<file path="src/rtl/palette_pkg.sv">
// Shared types and defaults for the palette arbiter.
package palette_pkg;

  // 12-bit colour as read from the palette ROM, red in the top nibble.
  typedef struct packed {
    logic [3:0] red;
    logic [3:0] green;
    logic [3:0] blue;
  } rgb12_t;

  typedef logic [7:0] pal_index_t;

  localparam pal_index_t TRANSPARENT_IDX_DEFAULT = 8'h00;

endpackage

</file>
<file path="src/rtl/rr_arbiter.sv">
// Combinational round-robin picker: first asserted request at or after ptr, circularly.
module rr_arbiter
  import palette_pkg::*;
#(
  parameter int unsigned N   = 4,
  parameter int unsigned IDW = (N > 1) ? $clog2(N) : 1
) (
  input  logic [N-1:0]   req,
  input  logic [IDW-1:0] ptr,
  input  logic           en,
  output logic [N-1:0]   gnt,
  output logic [IDW-1:0] gnt_id
);

  int unsigned idx;
  logic        found;

  // Scan offsets 0..N-1 from ptr; the first hit wins.
  always_comb begin
    gnt    = '0;
    gnt_id = '0;
    found  = 1'b0;
    idx    = 0;
    for (int unsigned k = 0; k < N; k++) begin
      idx = (32'(ptr) + k) % N;
      if (en && !found && req[idx]) begin
        found    = 1'b1;
        gnt[idx] = 1'b1;
        gnt_id   = IDW'(idx);
      end
    end
  end

endmodule

</file>
<file path="src/rtl/palette_arbiter.sv">
// Shares one combinational palette ROM among N_REQ pixel requesters; one lookup per clock,
// registered response tagged with the requester ID.
module palette_arbiter
  import palette_pkg::*;
#(
  parameter int unsigned N_REQ           = 4,
  parameter pal_index_t  TRANSPARENT_IDX = TRANSPARENT_IDX_DEFAULT,
  parameter int unsigned IDW             = (N_REQ > 1) ? $clog2(N_REQ) : 1
) (
  input  logic                 Clk,
  input  logic                 Reset,
  input  logic [N_REQ-1:0]     req_valid,
  input  logic [N_REQ*8-1:0]   req_index,
  output logic [N_REQ-1:0]     req_ready,
  output pal_index_t           pal_index,
  input  rgb12_t               pal_rgb,
  output logic                 rsp_valid,
  input  logic                 rsp_ready,
  output logic [IDW-1:0]       rsp_id,
  output rgb12_t               rsp_rgb,
  output logic                 rsp_transparent
);

  logic [IDW-1:0] rr_ptr;
  logic [N_REQ-1:0] gnt;
  logic [IDW-1:0] gnt_id;
  logic           gnt_any;
  logic           free;

  // Slot is free when empty or being drained this cycle; Reset masks grants combinationally.
  assign free    = !rsp_valid || rsp_ready;
  assign gnt_any = |gnt;
  assign req_ready = gnt;

  rr_arbiter #(
    .N   (N_REQ),
    .IDW (IDW)
  ) u_rr (
    .req    (req_valid),
    .ptr    (rr_ptr),
    .en     (free && !Reset),
    .gnt    (gnt),
    .gnt_id (gnt_id)
  );

  // Route the granted requester's index to the ROM; zero when idle.
  always_comb begin
    pal_index = 8'h00;
    for (int unsigned i = 0; i < N_REQ; i++) begin
      if (gnt[i]) pal_index = req_index[i*8 +: 8];
    end
  end

  // Response register and round-robin pointer.
  always_ff @(posedge Clk or posedge Reset) begin
    if (Reset) begin
      rsp_valid       <= 1'b0;
      rsp_id          <= '0;
      rsp_rgb         <= '0;
      rsp_transparent <= 1'b0;
      rr_ptr          <= '0;
    end else if (gnt_any) begin
      rsp_valid       <= 1'b1;
      rsp_id          <= gnt_id;
      rsp_rgb         <= pal_rgb;
      rsp_transparent <= (pal_index == TRANSPARENT_IDX);
      rr_ptr          <= (gnt_id == IDW'(N_REQ - 1)) ? '0 : gnt_id + 1'b1;
    end else if (rsp_ready) begin
      rsp_valid <= 1'b0;
    end
  end

endmodule

</file>
<file path="config.mk">
export PLATFORM = asap7
export DESIGN_NAME = palette_arbiter
export DESIGN_NICKNAME = d
export VERILOG_FILES = /design/src/rtl/palette_pkg.sv /design/src/rtl/rr_arbiter.sv /design/src/rtl/palette_arbiter.sv
export SDC_FILE = /design/constraint.sdc
export NUM_CORES = 1
export LEC_CHECK = 0
export BUFFER_PORTS_ARGS = -buffer_cell BUFx3_ASAP7_75t_R
export CAP_MARGIN = 10
export CORE_AREA = 1 1 8.3 12.2
export CORNER = BC
export CTS_CLUSTER_SIZE = 10
export DETAILED_ROUTE_END_ITERATION = 16
export DIE_AREA = 0 0 9.3 13.2
export GPL_TIMING_DRIVEN = 0
export PLACE_DENSITY = 0.51
export SLEW_MARGIN = 0
export SYNTH_ARGS = -nofsm -noshare
export SYNTH_HDL_FRONTEND = slang
export SYNTH_HIERARCHICAL = 1
export SYNTH_MINIMUM_KEEP_SIZE = 0
export SYNTH_SLANG_ARGS = --single-unit
</file>
<file path="constraint.sdc">
# times in ps, capacitances in fF
create_clock -name Clk -period 1360 [get_ports Clk]
set_clock_uncertainty 10 [all_clocks]
set_input_delay 408 -clock Clk [delete_from_list [all_inputs] [get_ports Clk]]
set_output_delay 408 -clock Clk [all_outputs]
set_load 10 [all_outputs]
</file>
==> results of run 1 <==
[metal layers]
metal / global-route usage [%] / vias to the layer above / wire length, µm
M7: 0 / - / 0
M6: 0 / 0 / 0
M5: 4.92 / 0 / 72
M4: 1.73 / 63 / 46
M3: 11.3 / 127 / 259
M2: 11.3 / 1050 / 197
M1: - / 862 / -
[final cells by class]
| type | instances | area share (%) |
|---|---|---|
| multi-input cells | 124 | 37.9 |
| flip-flops and latches | 18 | 20.3 |
| repair buffers | 78 | 20.3 |
| well taps | 82 | 7.12 |
| inverters | 52 | 6.81 |
| plain buffers | 13 | 4.25 |
| tie cells | 18 | 2.34 |
| clock buffers | 3 | 0.911 |
[registers in the layout, summed over array words and instances (netlist names)]
name / cells
rsp_rgb: 12
rsp_valid: 1
rsp_transparent: 1
rsp_id: 2
rr_ptr: 2
[logic make-up (layout without fill, tap and decap cells)]
kind of cell	Yosys count	after routing	synth area share, %
flops	18	18	29.3
buf+inv	65	146	15.9
simple gates	61	61	24.1
other cells	1	18	0.188
xor+xnor	2	2	1.38
compound gates	61	61	29.2
[where the power goes]
part	switching [W]	leakage, nW	internal (W)
Sequential	0.00000650	2.07	0.0000334
Combinational	0.000137	15.5	0.0000856
Clock	0.00000565	0.228	0.00000531
Total	0.000149	17.8	0.000124
[Yosys cell counts]
library cell,n,area (µm²)
AND5x1,1,0.117
INVx1,51,2.23
OA211x2,13,1.52
AO21x1,23,2.01
OR2x2,2,0.175
AO221x2,1,0.160
AND3x1,1,0.0875
NAND2x1,21,1.84
INVx2,1,0.0583
AO31x2,1,0.233
BUFx6f,3,0.437
AND2x2,3,0.262
OA22x2,3,0.437
TIEHIx1,1,0.0437
OAI21x1,3,0.350
AND2x4,1,0.146
OR3x1,2,0.175
BUFx3,5,0.437
AOI21x1,4,0.467
XOR2x2,1,0.160
OR4x1,4,0.408
DFFASRHQNx1,18,6.82
BUFx12f,1,0.262
XNOR2x2,1,0.160
AND4x1,9,0.919
NOR2x1,17,1.49
BUFx2,4,0.292
OA21x2,6,0.612
AO221x1,7,1.02
[stage by stage]
stage	cell area (µm²)	hold WS, ps
6_report	33.6	28.7
5_1_grt	33.6	30.8
4_1_cts	33.6	29.1
3_5_place_dp	33.3	28.8
3_3_place_gp	33.3	28.4
2_1_floorplan	24.1	27.0
[path summary, 6_finish.rpt]
kind	from	end	slack, ps	cells after the start
min in group asynchronous	Reset	rsp_id[0]	383	2
max in group asynchronous	Reset	rsp_rgb[10]	935	2
min	rsp_id[0]	rsp_id[0]	29	1
max	Reset	pal_index[1]	217	15
max reg2reg	rr_ptr[0]	rsp_transparent	1018	14
min reg2reg	rsp_id[0]	rsp_id[0]	29	1
==> flow_metrics.py, run 1 <==
metrics = {
    "global_routing": {
        "grt_pass1_wl_um": 952,
        "overflow": 0,
        "grt_pass1_vias": 2129,
        "grt.total_usage_pct": 5.90,
        "grt_max_degree": 20,
    },
    "final_layout": {
        "finish.utilization_pct": 41.9,
        "nFillCells": 482,
        "drive_gt1_share_pct": 41.5,
        "final_cells": 388,
        "seq_area_um2": 6.82,
        "area_delta_synth_final_pct": 44.0,
        "multi_input_area_um2": 12.7,
        "final_cell_mix": "BUFx3 (83), INVx1 (51), AO21x1 (23)",
        "antennaDiodeCount": 0,
        "nets": 359,
        "final_common_cell": "BUFx3",
    },
    "placed_design": {
        "place_congestion": 0.520,
        "portBuffers": 78,
        "dpl.cell_count": 385,
        "dpl.hpwl_um": 488,
        "preCtsSetupSlack_ps": 217,
    },
    "clocking": {
        "ctsHoldBuffers": 0,
        "clk_path_buf_depth": 2,
        "htreeDepth": 1,
        "cts_setup_buffers": 0,
        "clk_latency_ps": 37,
        "clk_pin_slew_ps": 15,
        "cts_num_sinks": 18,
        "cts-resized-gates": 0,
        "cts_tree": "done",
        "cts-root-buf": "BUFx4",
        "cts_buffers": 3,
    },
    "timing": {
        "report.final.slew_viol_count": 0,
        "finalHoldViolCount": 0,
        "fmax_mhz": 875,
        "worst-slew-pin-transition_ps": 117,
        "max_slew_margin_pct": 63.6,
        "fin_crit_sh_pct": 84.1,
        "setup_tns_ps": 0,
        "setup_ws_ps": 217,
        "setup_viol": 0,
        "post-route-min-period_ps": 1143,
        "rsz0062_at_grt": "no",
    },
    "detailed_routing": {
        "drt-wirelength-per-cell_um": 1.48,
        "route.vias.total": 2102,
        "dr.pass1.iters": 3,
        "ant_nets": 0,
        "vias_per_cell": 5.42,
        "drc": 0,
        "drt_iter0_markers": 26,
        "drt-total-wl_um": 576,
    },
    "power_and_ir_drop": {
        "p_leak_nw": 17.8,
        "power_w": 0.000273,
        "ir_drop_mv": 1.75,
        "p_per_area_nw_per_um2": 8130,
    },
    "hold_path": {
        "hold_path.class": "flip-flop to flip-flop",
    },
    "logic_synthesis": {
        "synth_area_per_cell_um2": 0.112,
        "yosysSeqAreaShare_pct": 29.3,
        "ys_seq_elements": 18,
        "synthCells": 208,
        "ys_warn_count": 33,
        "synth_cell_types": 29,
        "synth_area_um2": 23.3,
    },
    "worst_setup_path": {
        "path_common_cell": "INVx1",
        "critPathLaunchType": "input pin",
        "crit_fanout": 19,
        "required_ps": 942,
        "setup.worst_path.end_class": "primary output",
        "path_buf_inv": 8,
        "path_class": "input pin to primary output",
        "crit_chain": "BUFx3, INVx1, OA21x2, BUFx2, INVx1, OR4x1, OA211x2, AOI21x1, BUFx6f, BUFx12f, NAND2x1, OA211x2, AO221x1, INVx1, BUFx3",
        "cp.arrival_ps": 725,
        "critPathTopFamily": "buffers and inverters",
        "crit_slowest_cell": "INVx1",
        "max_stage_delay_ps": 47,
    },
    "outcome": {
        "status": "complete, no violations",
    },
    "die": {
        "start_util_pct": 29.1,
        "std_cell_rows": 41,
        "pin_count": 79,
        "die_area_um2": 123,
        "die_h_um": 13.2,
        "die_x_um": 9.30,
        "core-area_um2": 80.1,
    },
    "flow_run": {
        "maxCapViolCount": 0,
    },
}
No activity file was read; power rests on OpenSTA's default activity.
==> inputs of run 2 (changes only) <==
ABC_AREA = 1   (was unset)
CORE_AREA = 1 1 9.1 13.3   (was 1 1 8.3 12.2)
DIE_AREA = 0 0 10.1 14.3   (was 0 0 9.3 13.2)
PLACE_DENSITY = 0.5   (was 0.51)
clock period = 1110 ps   (was 1360 ps; I/O delays follow)
==> run 2 against run 1 <==
Design area up 17%. Critical path depth down 1. Global-route usage decreased by 0.35 points. Critical path type unchanged. Hold slack improved by 2.4 ps. Sequential share of layout area down 2.9 points.
==> flow_metrics.py, run 2 <==
metrics = {
    "die": {
        "die_x_um": 10.1,
        "core-area_um2": 97.8,
        "pin_count": 79,
        "std_cell_rows": 45,
        "die_h_um": 14.3,
        "die_area_um2": 144,
        "start_util_pct": 29.4,
    },
    "final_layout": {
        "regMostFlops": "rsp_rgb",
        "drive_gt1_share_pct": 32.7,
        "final_common_cell": "BUFx3",
        "seq_area_um2": 6.82,
        "nFillCells": 577,
        "largest_reg_flops": 12,
        "antennaDiodeCount": 0,
        "reg.largest.list": "rsp_rgb x12, rr_ptr x2, rsp_id x2",
        "multi_input_area_um2": 18.0,
        "final_cell_mix": "BUFx3 (80), NOR2x1 (47), NAND2x1 (43)",
        "nets": 402,
        "area_delta_synth_final_pct": 36.5,
    },
    "global_routing": {
        "overflow": 0,
        "grt_max_degree": 20,
        "grt.total_usage_pct": 5.55,
        "grt_pass1_vias": 2303,
        "grt_pass1_wl_um": 1050,
    },
    "timing": {
        "whs_ps": 31.1,
        "max_slew_margin_pct": 63.6,
        "fin_crit_sh_pct": 87.2,
        "report.final.slew_viol_count": 0,
        "post-route-min-period_ps": 968,
        "setup_tns_ps": 0,
        "worst-slew-pin-transition_ps": 117,
        "rsz0062_at_grt": "no",
        "setup_ws_ps": 142,
        "fmax_mhz": 1030,
        "setup_viol": 0,
        "finalHoldViolCount": 0,
    },
    "clocking": {
        "cts_setup_buffers": 0,
        "cts-root-buf": "BUFx4",
        "ctsHoldBuffers": 0,
        "cts-resized-gates": 0,
        "clk_path_buf_depth": 2,
        "clk_pin_slew_ps": 14,
        "cts_num_sinks": 18,
        "cts_tree": "done",
        "htreeDepth": 1,
        "clk_latency_ps": 38,
        "cts_buffers": 3,
    },
    "detailed_routing": {
        "drt_iter0_markers": 55,
        "drc": 0,
        "route.vias.total": 2223,
        "vias_per_cell": 5.06,
        "dr.pass1.iters": 2,
        "ant_nets": 0,
        "drt-wirelength-per-cell_um": 1.45,
        "drt-total-wl_um": 638,
    },
    "worst_setup_path": {
        "crit_start": "Reset",
        "r2r_start": "rr_ptr[0]",
        "crit_slowest_cell": "INVx1",
        "setup.worst_path.end_class": "primary output",
        "path_class": "input pin to primary output",
        "critPathLaunchType": "input pin",
        "crit_chain": "BUFx3, INVx1, OA21x2, OAI21x1, NOR2x2, NAND3x1, NAND3x1, BUFx6f, BUFx6f, NAND2x1, NAND2x1, NOR2x1, NOR2x1, BUFx3",
        "required_ps": 767,
        "crit_fanout": 19,
        "max_stage_delay_ps": 48,
        "cp.arrival_ps": 625,
    },
    "logic_synthesis": {
        "netlist.area_leader.share_pct": 23.7,
        "synth_cell_types": 24,
        "synthCells": 251,
        "synth_area_per_cell_um2": 0.115,
        "yosysSeqAreaShare_pct": 23.7,
        "async_reset_ff_share_pct": 100,
        "synthFlopType": "DFFASRHQNx1",
        "ys_warn_count": 33,
        "synth_top_cell_by_area": "DFFASRHQNx1",
        "ys_seq_elements": 18,
        "synth_area_um2": 28.8,
        "synth_area_leaders": "DFFASRHQNx1 (24%), NOR2x1 (14%), NAND2x1 (13%)",
        "yosysMostFrequentCell": "NOR2x1",
        "synth_common_cells": "NOR2x1 (47), NAND2x1 (43), INVx1 (38)",
    },
    "placed_design": {
        "preCtsSetupSlack_ps": 141,
        "dpl.hpwl_um": 557,
        "portBuffers": 78,
        "place_congestion": 0.500,
    },
    "flow_run": {
        "maxCapViolCount": 0,
    },
    "hold_path": {
        "holdCritStartpoint": "rsp_valid",
        "hold_path.class": "flip-flop to flip-flop",
    },
    "outcome": {
        "status": "complete, no violations",
    },
}
[run 2: changes by cell type after synthesis, moves of 8 or more]
cell	previous run	this run
NAND3x1	0	12
INVx1	51	38
AOI21x1	4	22
AND4x1	9	1
OAI21x1	3	17
NOR2x1	17	47
OA211x2	13	0
NAND2x1	21	43
[run 2: per-stage QoR]
step | area (µm²) | instances | utilization, %
floorplan | 29.5 | 268 | -
global placement | 39.0 | 436 | 39.9
detailed placement | 39.0 | 436 | 39.9
CTS | 39.3 | 439 | 40.2
global route | 39.3 | 439 | 40.2
finish | 39.3 | 439 | 40.2
[run 2: final cells by class]
| class | count | area share, % |
|---|---|---|
| clock buffer | 3 | 0.780 |
| inverter | 43 | 5.31 |
| tap | 90 | 6.68 |
| tie | 18 | 2.01 |
| multi-input combinational | 176 | 45.8 |
| timing repair buffer | 78 | 17.4 |
| sequential | 18 | 17.4 |
| buffer | 13 | 4.68 |
[run 2: final timing paths]
check / end / slack (ps) / cells after the start
max reg2reg: rr_ptr[1] / 766 / 17
max in group asynchronous: rsp_id[0] / 760 / 2
min in group asynchronous: rsp_rgb[1] / 309 / 2
max: pal_index[7] / 142 / 14
min reg2reg: rsp_valid / 31 / 1
min: rsp_valid / 31 / 1
[run 2: kinds of logic (layout without fill, tap and decap cells)]
group / Yosys count / in the layout / share of synthesized area [%]
AO/OA/AOI/OAI: 61 / 61 / 22.7
XOR/XNOR: 1 / 1 / 0.558
buffers and inverters: 56 / 137 / 13.6
flip-flops: 18 / 18 / 23.7
other: 1 / 18 / 0.152
AND/OR/NAND/NOR: 114 / 114 / 39.2
[run 2: worst max-delay path, delay by kind of cell]
kind | cells | cell delay, ps
buf+inv | 5 | 117
simple gates | 7 | 105
compound gates | 2 | 56
[run 2: metal layers]
layer  vias up  global-route usage [%]  share of wire (%)  routed length [µm]
M1         951                       -                  -                   -
M2        1131                    11.0                 34                 219
M3          98                    11.8                 51                 327
M4          43                    1.41                7.1                  45
M5           0                    2.51                7.1                  45
M6           0                       0                  0                   0
M7           -                       0                  0                   0
Power of run 2 is left out: the tool's default activity adds up to more than one toggle a clock period on the data nets, which glitch-free logic cannot reach.
==> inputs of run 3 (changes only) <==
CORE_AREA = 2 2 9.1 12.7   (was 1 1 9.1 13.3)
DIE_AREA = 0 0 11.1 14.7   (was 0 0 10.1 14.3)
PLACE_DENSITY = 0.62   (was 0.5)
==> run 3 against run 2 <==
Critical path depth unchanged. Die area is 13% higher. Via count is essentially flat. Clock-buffer cell count grew 1. Hold slack got worse by 0.20 ps. Utilization is 13 points higher. Register-to-register slack hardly changed. Final cell count fell by 2.5%.
==> flow_metrics.py, run 3 (same netlist as run 2, synthesis figures left out) <==
metrics = {
    "clocking": {
        "htreeDepth": 1,
        "cts_setup_buffers": 0,
        "cts-root-buf": "BUFx2",
        "clk_pin_slew_ps": 23,
        "cts_num_sinks": 18,
        "clk_path_buf_depth": 2,
        "ctsHoldBuffers": 0,
        "cts_tree": "done",
        "clk_latency_ps": 33,
        "cts-resized-gates": 0,
        "cts_buffers": 3,
    },
    "final_layout": {
        "drive_gt1_share_pct": 32.9,
        "largest_reg_flops": 12,
        "reg.largest.list": "rsp_rgb x12, rr_ptr x2, rsp_id x2",
        "stdcell_area_um2": 39.0,
        "area_delta_synth_final_pct": 35.6,
        "final_cell_mix": "BUFx3 (80), NOR2x1 (47), NAND2x1 (43)",
        "nets": 402,
        "seq_area_um2": 6.82,
        "antennaDiodeCount": 0,
        "multi_input_area_um2": 18.0,
        "nFillCells": 440,
        "regMostFlops": "rsp_rgb",
        "final_common_cell": "BUFx3",
    },
    "die": {
        "core-area_um2": 73.9,
        "pin_count": 79,
        "std_cell_rows": 39,
        "die_h_um": 14.7,
        "die_area_um2": 163,
        "start_util_pct": 38.9,
        "die_x_um": 11.1,
    },
    "global_routing": {
        "overflow": 0,
        "grt_max_degree": 20,
        "grt_pass1_wl_um": 1090,
        "grt.total_usage_pct": 5.03,
        "grt_pass1_vias": 2217,
    },
    "outcome": {
        "status": "complete, no violations",
    },
    "detailed_routing": {
        "wl_m2_um": 247,
        "wl_m4_um": 41,
        "drt-total-wl_um": 668,
        "vias_per_cell": 5.20,
        "route.vias.total": 2224,
        "drt_iter0_markers": 50,
        "drt-wirelength-per-cell_um": 1.56,
        "dr.pass1.iters": 4,
        "drc": 0,
        "ant_nets": 0,
        "m3_length_um": 314,
    },
    "timing": {
        "max_slew_margin_pct": 64.6,
        "setup_viol": 0,
        "rsz0062_at_grt": "no",
        "report.final.slew_viol_count": 0,
        "setup_tns_ps": 0,
        "fmax_mhz": 1040,
        "finalHoldViolCount": 0,
        "worst-slew-pin-transition_ps": 113,
        "post-route-min-period_ps": 964,
        "fin_crit_sh_pct": 86.8,
    },
    "worst_setup_path": {
        "max_stage_delay_ps": 49,
        "path_buf_inv": 5,
        "cp.arrival_ps": 621,
        "setup.worst_path.end_class": "primary output",
        "r2r_slack_ps": 766,
        "critPathTopFamily": "buffers and inverters",
        "crit_fanout": 19,
        "crit_chain": "BUFx3, INVx1, OA21x2, OAI21x1, NOR2x2, NAND3x1, NAND3x1, BUFx6f, BUFx6f, NAND2x1, NAND2x1, NOR2x1, NOR2x1, BUFx3",
        "required_ps": 767,
        "crit_slowest_cell": "INVx1",
        "critPathLaunchType": "input pin",
        "path_class": "input pin to primary output",
    },
    "flow_run": {
        "maxCapViolCount": 0,
    },
    "placed_design": {
        "dpl.hpwl_um": 596,
        "detailed_place.area_um2": 38.6,
        "place_congestion": 0.559,
        "portBuffers": 78,
    },
    "hold_path": {
        "hold_path.class": "flip-flop to flip-flop",
    },
}
-- run 3: routing by layer --
layer	track usage [%]	part of all wire, %
M2	10.1	37
M3	10.5	47
M4	1.13	6.1
M5	2.65	9.6
M6	0	0
M7	0	0
-- run 3: per-stage QoR --
| stage | cells | worst slack [ps] | util [%] | hold slack [ps] |
|---|---|---|---|---|
| after floorplan | 268 | 148 | - | 28.9 |
| after global placement | 424 | 146 | 52.2 | 30.3 |
| after detailed placement | 424 | 147 | 52.2 | 30.6 |
| after CTS | 428 | 146 | 52.8 | 31.1 |
| after global routing | 428 | 132 | 52.8 | 32.3 |
| final | 428 | 146 | 52.8 | 30.9 |
-- run 3: area by class of cell --
type	count	area share, %
Multi-Input combinational cell	176	46.1
Sequential cell	18	17.5
Timing Repair Buffer	78	17.5
Tap cell	78	5.83
Inverter	43	5.35
Buffer	13	4.71
Tie cell	18	2.02
Clock buffer	4	1.01
-- run 3: path summary, 6_finish.rpt --
path / cells past startpoint / start / endpoint
worst min-delay path: 1 / rsp_valid / rsp_valid
worst min register to register: 1 / rsp_valid / rsp_valid
worst max register to register: 18 / rr_ptr[0] / rr_ptr[1]
max in group asynchronous: 2 / Reset / rr_ptr[1]
worst max-delay path: 14 / Reset / pal_index[7]
min in group asynchronous: 2 / Reset / rsp_rgb[9]
Power of run 3 is left out for the same reason.
